`src/rtl/parking_gate_if.sv`:
```
// parking_gate_if: sensor/keypad requests in, gate/LED/occupancy status out.
interface parking_gate_if #(parameter int CNT_W = 4);
  logic             entry_req;
  logic             exit_req;
  logic             pass_ok;
  logic             pass_fail;
  logic             car_passed;
  logic             pass_req;
  logic             gate_open;
  logic             grant_entry;
  logic             grant_exit;
  logic             GREEN_LED;
  logic             RED_LED;
  logic             full;
  logic             empty;
  logic [CNT_W-1:0] occupancy;
  modport master (
    output entry_req, exit_req, pass_ok, pass_fail, car_passed,
    input  pass_req, gate_open, grant_entry, grant_exit, GREEN_LED, RED_LED, full, empty, occupancy
  );
  modport slave (
    input  entry_req, exit_req, pass_ok, pass_fail, car_passed,
    output pass_req, gate_open, grant_entry, grant_exit, GREEN_LED, RED_LED, full, empty, occupancy
  );
endinterface

```
`src/rtl/parking_gate_arbiter.sv`:
```
// parking_gate_arbiter: round-robin gate sharing, password sequencing and occupancy tracking.
module parking_gate_arbiter #(
  parameter int CAPACITY     = 8,
  parameter int CNT_W        = 4,
  parameter int PASS_TIMEOUT = 100,
  parameter int GATE_TIMEOUT = 50,
  parameter int DENY_CYCLES  = 20
) (
  input logic           clk,
  input logic           reset_n,
  parking_gate_if.slave bus
);
  localparam int TMAX = (PASS_TIMEOUT > GATE_TIMEOUT)
                      ? ((PASS_TIMEOUT > DENY_CYCLES) ? PASS_TIMEOUT : DENY_CYCLES)
                      : ((GATE_TIMEOUT > DENY_CYCLES) ? GATE_TIMEOUT : DENY_CYCLES);
  localparam int TW = $clog2(TMAX + 1);
  typedef enum logic [2:0] {IDLE, CHECK, OPEN_IN, OPEN_OUT, DENY} state_t;
  state_t           state, state_n;
  logic [TW-1:0]    timer;
  logic             last_entry, last_entry_n;
  logic [CNT_W-1:0] occ_n;
  logic             elig_in, elig_out, at_cap, at_zero;
  assign elig_in  = bus.entry_req & ~bus.full;
  assign elig_out = bus.exit_req & ~bus.empty;
  assign at_cap   = bus.occupancy == CNT_W'(CAPACITY);
  assign at_zero  = bus.occupancy == '0;
  always_comb begin
    state_n      = state;
    last_entry_n = last_entry;
    occ_n        = bus.occupancy;
    case (state)
      IDLE: begin
        // On a tie, entry wins only if the previous grant went to exit
        if (elig_in && (!elig_out || !last_entry)) begin
          state_n      = CHECK;
          last_entry_n = 1'b1;
        end else if (elig_out) begin
          state_n      = OPEN_OUT;
          last_entry_n = 1'b0;
        end
      end
      CHECK:
        state_n = (bus.pass_fail || timer == TW'(PASS_TIMEOUT - 1)) ? DENY
                : bus.pass_ok ? OPEN_IN : CHECK;
      OPEN_IN: begin
        state_n = (bus.car_passed || timer == TW'(GATE_TIMEOUT - 1)) ? IDLE : OPEN_IN;
        occ_n   = (bus.car_passed && !at_cap) ? bus.occupancy + CNT_W'(1) : bus.occupancy;
      end
      OPEN_OUT: begin
        state_n = (bus.car_passed || timer == TW'(GATE_TIMEOUT - 1)) ? IDLE : OPEN_OUT;
        occ_n   = (bus.car_passed && !at_zero) ? bus.occupancy - CNT_W'(1) : bus.occupancy;
      end
      DENY:    state_n = (timer == TW'(DENY_CYCLES - 1)) ? IDLE : DENY;
      default: state_n = IDLE;
    endcase
  end
  always_ff @(posedge clk or negedge reset_n) begin
    if (!reset_n) begin
      state           <= IDLE;
      timer           <= '0;
      last_entry      <= 1'b0;
      bus.occupancy   <= '0;
      bus.full        <= 1'b0;
      bus.empty       <= 1'b1;
      bus.pass_req    <= 1'b0;
      bus.gate_open   <= 1'b0;
      bus.grant_entry <= 1'b0;
      bus.grant_exit  <= 1'b0;
      bus.GREEN_LED   <= 1'b0;
      bus.RED_LED     <= 1'b0;
    end else begin
      state           <= state_n;
      timer           <= (state_n != state || state == IDLE) ? '0 : timer + TW'(1);
      last_entry      <= last_entry_n;
      bus.occupancy   <= occ_n;
      bus.full        <= occ_n == CNT_W'(CAPACITY);
      bus.empty       <= occ_n == '0;
      bus.pass_req    <= state == IDLE && state_n == CHECK;
      bus.gate_open   <= state_n == OPEN_IN || state_n == OPEN_OUT;
      bus.grant_entry <= state_n == CHECK || state_n == OPEN_IN;
      bus.grant_exit  <= state_n == OPEN_OUT;
      bus.GREEN_LED   <= state_n == OPEN_IN || state_n == OPEN_OUT;
      bus.RED_LED     <= state_n == DENY;
    end
  end
endmodule

```
`src/flat_wrapper.sv`:
```
// flat-port wrapper written by rule: the top's interface ports become plain ports
module parking_gate_arbiter_flat 
#(
  parameter int CAPACITY     = 8,
  parameter int CNT_W        = 4,
  parameter int PASS_TIMEOUT = 100,
  parameter int GATE_TIMEOUT = 50,
  parameter int DENY_CYCLES  = 20
)
  (clk, reset_n, bus_entry_req, bus_exit_req, bus_pass_ok, bus_pass_fail, bus_car_passed, bus_pass_req, bus_gate_open, bus_grant_entry, bus_grant_exit, bus_GREEN_LED, bus_RED_LED, bus_full, bus_empty, bus_occupancy);
  parking_gate_if #(.CNT_W(CNT_W)) bus_i ();
  input logic clk;
  input logic reset_n;
  input wire logic [$bits(bus_i.entry_req)-1:0] bus_entry_req;
  input wire logic [$bits(bus_i.exit_req)-1:0] bus_exit_req;
  input wire logic [$bits(bus_i.pass_ok)-1:0] bus_pass_ok;
  input wire logic [$bits(bus_i.pass_fail)-1:0] bus_pass_fail;
  input wire logic [$bits(bus_i.car_passed)-1:0] bus_car_passed;
  output wire logic [$bits(bus_i.pass_req)-1:0] bus_pass_req;
  output wire logic [$bits(bus_i.gate_open)-1:0] bus_gate_open;
  output wire logic [$bits(bus_i.grant_entry)-1:0] bus_grant_entry;
  output wire logic [$bits(bus_i.grant_exit)-1:0] bus_grant_exit;
  output wire logic [$bits(bus_i.GREEN_LED)-1:0] bus_GREEN_LED;
  output wire logic [$bits(bus_i.RED_LED)-1:0] bus_RED_LED;
  output wire logic [$bits(bus_i.full)-1:0] bus_full;
  output wire logic [$bits(bus_i.empty)-1:0] bus_empty;
  output wire logic [$bits(bus_i.occupancy)-1:0] bus_occupancy;
  assign bus_i.entry_req = bus_entry_req;
  assign bus_i.exit_req = bus_exit_req;
  assign bus_i.pass_ok = bus_pass_ok;
  assign bus_i.pass_fail = bus_pass_fail;
  assign bus_i.car_passed = bus_car_passed;
  assign bus_pass_req = bus_i.pass_req;
  assign bus_gate_open = bus_i.gate_open;
  assign bus_grant_entry = bus_i.grant_entry;
  assign bus_grant_exit = bus_i.grant_exit;
  assign bus_GREEN_LED = bus_i.GREEN_LED;
  assign bus_RED_LED = bus_i.RED_LED;
  assign bus_full = bus_i.full;
  assign bus_empty = bus_i.empty;
  assign bus_occupancy = bus_i.occupancy;
  parking_gate_arbiter #(.CAPACITY(CAPACITY), .CNT_W(CNT_W), .PASS_TIMEOUT(PASS_TIMEOUT), .GATE_TIMEOUT(GATE_TIMEOUT), .DENY_CYCLES(DENY_CYCLES)) u_core (.clk(clk), .reset_n(reset_n), .bus(bus_i));
endmodule
```
`config.mk`:
```
export PLATFORM = asap7
export DESIGN_NAME = parking_gate_arbiter_flat
export DESIGN_NICKNAME = d
export VERILOG_FILES = /design/src/rtl/parking_gate_if.sv /design/src/rtl/parking_gate_arbiter.sv /design/src/flat_wrapper.sv
export SDC_FILE = /design/constraint.sdc
export NUM_CORES = 1
export LEC_CHECK = 0
export BUFFER_PORTS_ARGS = -buffer_cell BUFx2_ASAP7_75t_R
export CORE_MARGIN = 3
export CORE_UTILIZATION = 35
export CORNER = WC
export CTS_BUF_LIST = BUFx8_ASAP7_75t_R BUFx16f_ASAP7_75t_R
export DETAILED_ROUTE_END_ITERATION = 12
export PLACE_DENSITY = 0.59
export SYNTH_ARGS = -nofsm -noshare
export SYNTH_HDL_FRONTEND = slang
export SYNTH_SLANG_ARGS = --single-unit
```
`constraint.sdc`:
```
# times in ps, capacitances in fF
create_clock -name clk -period 400 [get_ports clk]
set_input_delay 20 -clock clk [delete_from_list [all_inputs] [get_ports clk]]
set_output_delay 20 -clock clk [all_outputs]
set_load 5 [all_outputs]
```
==> key figures, run 1 <==
Status
  – Status: finished clean

Power and ir drop
  – Sw frac: 0.4330
  – Pwr dens: 10970 nW/um^2
  – Overall power: 265.3 uW
  – Leak pwr: 0.2434 uW
  – P_int: ~150 uW
  – VDD IR max: 2.348 mV
  – Combinational share of power: 0.575
  – Clock power frac: 0.138
  – Sw power: 114.9 uW
  – Sequential share of power: 0.288

Layout
  – Commonest cells after routing, fill and taps aside: 45 x BUFx2, 20 x DFFASRHQNx1, 20 x TIEHIx1
  – # fillers: 271
  – Final Instance Area: 24.19 sq um
  – Post-layout util: 0.4989
  – # diodes: 0
  – Largest Register: u_core.timer
  – Area growth from synthesis to layout: 31.56%
  – Largest register FFs: 7
  – Sequential cell area: 7.582 sq um
  – Ratio of cells with drive above 1 in the final layout: 0.4187
  – Top flop regs: u_core.timer (7), u_core.bus.occupancy (4)
  – Most common cell after layout, fill and taps aside: BUFx2
  – Multi-input gate area: 9.142 sq um
  – Final #Nets: 211

Logic synthesis
  – Synthesized cell area: 18.39 sq um
  – Sequential element share of the synthesized area: 0.4124
  – Post-synthesis register bit count: 20
  – Mapped Cells: 140
  – Mean Syn Cell Area: roughly 0.13 sq um
  – Synthesis Warnings: 1
  – Post-synth cell types: 31

Floorplanning
  – Initial core utilization: 0.3792
  – Placeable Area: 48.48 sq um
  – Die area: about 180 sq um
  – Num rows: 25
  – DIE HEIGHT: 13.25 um
  – Die Width: 13.25 um
  – I/O pin count: 19

Clock tree
  – H-Tree Level Count: 1
  – Clk sinks: 20
  – Clk buf depth: 2
  – CTS tree: done
  – Clock Pin Slew Worst Setup and Hold Paths: 23 ps
  – Total CTS buffers: 3
  – Clock Latency Late Sink: 64 ps
  – Root buf cell: BUFx8

Global route
  – Total gr overflow: 0
  – Total Routing Usage GR: 0.02682
  – Largest net degree at the start of global routing: 13
  – Vias in the first global route: 1351
  – First-pass GRT wire length: between 600 and 700 um

Setup path
  – Critical path class: reg -> reg
  – Cells on worst reg2reg path: 5
  – Worst Path Required: 438 ps
  – Worst reg2reg startpoint: u_core.timer[1]
  – Reg2Reg Setup Slack: 9 ps
  – CP Capture Type: flip-flop
  – Worst EP arrival: 429 ps
  – Crit path launch: u_core.timer[1]
  – Critical path launch point type: flip-flop
  – Capture point of the worst reg-to-reg path: u_core.timer[5]
  – Max FO, Critical Path: 7

Place
  – GPL Wtd Cong: 0.4837
  – HPWL after DPL: 307.9 um
  – Post-DP Area: about 23 sq um
  – Port bufs: 18
  – Worst slack, placed: -0.6172 ps

Detailed routing
  – Routed length per placed instance: 1.573 um
  – Number of iterations in the first detailed-routing pass: 3
  – Routed vias: around 1500
  – Wire length on M2: 154 um
  – WL final: approximately 400 um
  – Final ANT Viol Nets: 0
  – WL M3: ~170 um
  – 1st-iter DRT viols: 35
  – Wire length on M4: 57 um
  – Drt drc: 0
  – Routed vias/inst: 5.838

STA
  – Clk_skew: 2.634 ps
  – Slew Viols, Final: 0
  – Final WS setup: 9.322 ps
  – F_max: 2560 MHz
  – Slew headroom: 0.6987
  – Hold Vio Cnt, Final: 0
  – Tmin final: approximately 390 ps
  – Period utilization: 0.9767
  – Final setup viols: 0
  – Worst slew pin tran: around 96 ps

Job
  – Max cap viols: 0

Hold path
  – Min-Delay Path Class: in -> async
## worst max-delay path by stage
stage                                  to  slack (ps)  cells past startpoint
after CTS                 u_core.timer[5]           2                      5
after global placement    u_core.timer[5]           8                      5
after global routing      u_core.timer[5]        -0.3                      5
final                     u_core.timer[5]           9                      5
after floorplan           u_core.timer[5]         -20                      6
after detailed placement  u_core.timer[5]        -0.6                      5
## logic make-up after synthesis
logic type             synth area share
AND/OR/NAND/NOR                  0.3259
buffers and inverters           0.09754
AO/OA/AOI/OAI                    0.1356
flip-flops                       0.4124
XOR/XNOR                        0.02617
other                          0.002379
## per-stage QoR
| step | setup TNS [ps] | hold WS, ps | cells |
|---|---|---|---|
| 6_report | 0 | 2.474 | 253 |
| 4_1_cts | 0 | 2.535 | 245 |
| 3_5_place_dp | -0.6172 | 50.79 | 238 |
| 2_1_floorplan | -20.29 | -22.84 | 159 |
| 3_3_place_gp | 0 | 49.94 | 238 |
| 5_1_grt | -0.3042 | 5.086 | 253 |
## power groups by stage
stage               combinational [uW]  clock (uW)  sequential [uW]
floorplan                          118           0             72.4
global route                       160        38.4             77.6
global placement                   145           0             76.7
detailed placement                 145           0             77.2
CTS                                146        37.0             76.3
finish                             153        36.5             76.3
## repair_timing
item	4_1_cts	5_1_grt
hold buffers	3	0
setup buffers	0	8
cloned	0	0
pin swaps	1	5
setup endpoints to repair	1	6
endpoints found under the hold margin	20	0
resized for setup	0	1
## worst max-delay path, cell delays in order (launching register included)
cell and delay (ps):
DFFASRHQNx1 114, NOR2x1 33, AND5x2 69, OA22x2 44, OA211x2 57, OA211x2 46
## layer usage
metal	track usage	part of all wire
M2	0.05635	0.39
M3	0.04642	0.43
M4	0.01803	0.14
M5	0.01131	0.035
M6	0	0
M7	0	0
## cell type report
class / count / share of cell area
Sequential cell: 20 / 0.3134
Timing Repair Buffer: 47 / 0.1429
Multi-Input combinational cell: 89 / 0.3779
Tie cell: 20 / 0.03617
Clock inverter: 1 / 0.003014
Inverter: 23 / 0.04461
Tap cell: 50 / 0.06028
Clock buffer: 3 / 0.02170
## synthesized netlist by cell type
master	instances	area, sq um
AOI22x1	1	0.1458
INVx1	20	0.8748
AO21x1	6	0.5249
OR2x2	3	0.2624
INVx2	3	0.1750
AND3x1	12	1.050
OA22x2	1	0.1458
AND4x1	6	0.6124
OAI21x1	3	0.3499
OA211x2	4	0.4666
OR4x2	2	0.2333
DFFASRHQNx1	20	7.582
OA33x2	1	0.1458
AO32x1	1	0.1166
NAND2x1	12	1.050
NOR2x1	5	0.4374
BUFx6f	3	0.4374
XOR2x2	2	0.3208
OA21x2	3	0.3062
AND5x1	3	0.3499
OR5x1	1	0.1166
OR4x1	4	0.4082
AND2x2	11	0.9623
AO221x1	1	0.1458
TIEHIx1	1	0.04374
BUFx2	3	0.2187
XNOR2x2	1	0.1604
BUFx3	1	0.08748
OAI22x1	1	0.1458
OR3x1	4	0.3499
NAND3x1	1	0.1604
(Power assumes the default switching activity.)
==> run 2, diff against run 1 <==
Settings changed: REMOVE_ABC_BUFFERS set to 1.
==> key figures, run 2 (synthesis results as in run 1) <==
Setup path
  – Worst reg2reg startpoint: u_core.timer[3]
  – Worst EP arrival: 429 ps (about the same)
  – Max FO, Critical Path: 7 (unchanged)
  – Critical path class: reg -> reg
  – Critical path launch point type: flip-flop
  – Reg2Reg Setup Slack: 8 ps (-2 ps)
  – Crit path launch: u_core.timer[3]
  – Cells on worst reg2reg path: 5 (unchanged)
  – Capture point of the worst reg-to-reg path: u_core.timer[5]
  – Worst Path Required: 437 ps (about the same)
  – CP Capture Type: flip-flop

Hold path
  – Min-Delay Path Class: in -> async

STA
  – Slew headroom: 0.5626 (-0.1362)
  – Clk_skew: 2.259 ps (-0.3753 ps)
  – Slew Viols, Final: 0 (unchanged)
  – Hold slack: -2.248 ps (-4.722 ps)
  – Hold Vio Cnt, Final: 8 (+8)
  – Final setup viols: 0 (unchanged)
  – Worst slew pin tran: 140.0 ps (+43.58 ps)
  – Tmin final: 392.2 ps (+1.562 ps)
  – Period utilization: 0.9806 (+0.003906)
  – F_max: 2549 MHz (-0.40%)

Layout
  – Largest Register: u_core.timer
  – Largest register FFs: 7 (unchanged)
  – Ratio of cells with drive above 1 in the final layout: 0.4109 (-0.007828)
  – Post-layout util: 0.5026 (+0.003609)
  – Top flop regs: u_core.timer (7), u_core.bus.occupancy (4)
  – Most common cell after layout, fill and taps aside: BUFx2
  – # fillers: 279 (+3.0%)
  – # diodes: 0 (unchanged)
  – Sequential cell area: 7.582 sq um (unchanged)
  – Final #Nets: 210 (-0.47%)
  – Commonest cells after routing, fill and taps aside: 44 x BUFx2, 20 x INVx1, 20 x DFFASRHQNx1, 20 x TIEHIx1
  – Area growth from synthesis to layout: 32.52%
  – Multi-input gate area: 9.317 sq um (+1.9%)
  – Final Instance Area: 24.36 sq um (+0.72%)

Global route
  – First-pass GRT wire length: 654 um (+5.5%)
  – Vias in the first global route: 1390 (+2.9%)
  – Total gr overflow: 0 (unchanged)
  – Total Routing Usage GR: 0.02833 (+0.001503)
  – Largest net degree at the start of global routing: 21 (+8)

Place
  – Port bufs: 18 (unchanged)
  – GPL Wtd Cong: 0.4929 (+1.9%)
  – Post-DP Area: 22.86 sq um (+0.38%)
  – HPWL after DPL: 330.9 um (+7.5%)

Detailed routing
  – 1st-iter DRT viols: 30 (-14%)
  – WL M3: 205 um (+19%)
  – Routed length per placed instance: 1.647 um (+4.7%)
  – Routed vias/inst: 5.845 (+0.12%)
  – Final ANT Viol Nets: 0 (unchanged)
  – Drt drc: 0 (unchanged)
  – WL final: 415 um (+4.3%)
  – Number of iterations in the first detailed-routing pass: 3 (unchanged)
  – Wire length on M2: 152 um (-1.3%)
  – Wire length on M4: 40 um (-30%)
  – Routed vias: 1473 (-0.27%)

Clock tree
  – Total CTS buffers: 3 (unchanged)
  – Clk buf depth: 2 (unchanged)
  – CTS tree: done
  – Clock Pin Slew Worst Setup and Hold Paths: 23 ps (about the same)
  – Clock Latency Late Sink: 63 ps (about the same)
  – Root buf cell: BUFx8
  – Clk sinks: 20 (unchanged)
  – H-Tree Level Count: 1 (unchanged)

Status
  – Failing checks: negative hold slack
  – Status: complete, but fails checks

Power and ir drop
  – Leak pwr: 0.2457 uW (+0.93%)
  – VDD IR max: 2.830 mV (+21%)
  – Pwr dens: 11220 nW/um^2 (+2.2%)
  – Overall power: 273.3 uW (+3.0%)

Floorplanning
  – Initial core utilization: 0.3792 (unchanged)
  – Die Width: 13.25 um (unchanged)
  – Die area: 175.5 sq um (unchanged)
  – DIE HEIGHT: 13.25 um (unchanged)
  – Num rows: 25 (unchanged)
  – Placeable Area: 48.48 sq um (unchanged)
  – I/O pin count: 19 (unchanged)

Job
  – Max cap viols: 0 (unchanged)
[run 2: cell types whose count changed in the layout (fill, tap and decap cells not counted), sizes merged]
cell and delta:
INV -1
[run 2: worst max-delay path by stage]
| stage | to | slack [ps] | cells past startpoint |
|---|---|---|---|
| 2_1_floorplan | u_core.bus.empty | -39 | 5 |
| 3_3_place_gp | u_core.timer[5] | 6 | 5 |
| 3_5_place_dp | u_core.timer[5] | 4 | 5 |
| 4_1_cts | u_core.timer[5] | 1 | 5 |
| 5_1_grt | u_core.bus.empty | -0.03 | 5 |
| 6_report | u_core.timer[5] | 8 | 5 |
[run 2: cell type report]
cell class              instances  area share
tie cells                      20     0.03591
flip-flops and latches         20      0.3112
multi-input cells              89      0.3824
well taps                      50     0.05984
clock buffers                   4     0.02873
inverters                      23     0.04309
repair buffers                 46      0.1388
[run 2: timing repair]
| action | CTS | global route |
|---|---|---|
| gates resized for setup | 0 | 3 |
| setup endpoints to repair | 0 | 7 |
| setup buffers | 0 | 5 |
| hold buffers | 1 | 0 |
| endpoints found under the hold margin | 20 | 0 |
[run 2: stage by stage]
step	instances	hold slack [ps]	TNS (ps)	setup slack, ps
after floorplan	152	-22.84	-129.6	-38.94
after global placement	242	51.32	0	5.896
after detailed placement	242	51.92	0	4.038
after CTS	247	0.3045	0	1.354
after global routing	252	4.108	-0.03389	-0.03389
final	252	-2.248	0	7.760
[run 2: critical path, stage by stage, from the launching register on]
cell and delay, ps:
DFFASRHQNx1 106, AND2x2 39, AND5x1 72, OA22x2 46
OA211x2 56, OA211x2 46
[run 2: power by group]
part	total [uW]	switching (uW)	internal, uW
Clock	41.4	14.9	26.5
Sequential	71.7	12.7	59.0
Combinational	160	88.3	71.6
Total	273	116	157
[run 2: per-layer routing]
layer | up-vias | share of wire | GRT usage
M7 | - | 0 | 0
M6 | 0 | 0 | 0
M5 | 2 | 0.039 | 0.009957
M4 | 18 | 0.096 | 0.01402
M3 | 75 | 0.49 | 0.05756
M2 | 797 | 0.37 | 0.05581
M1 | 581 | - | -
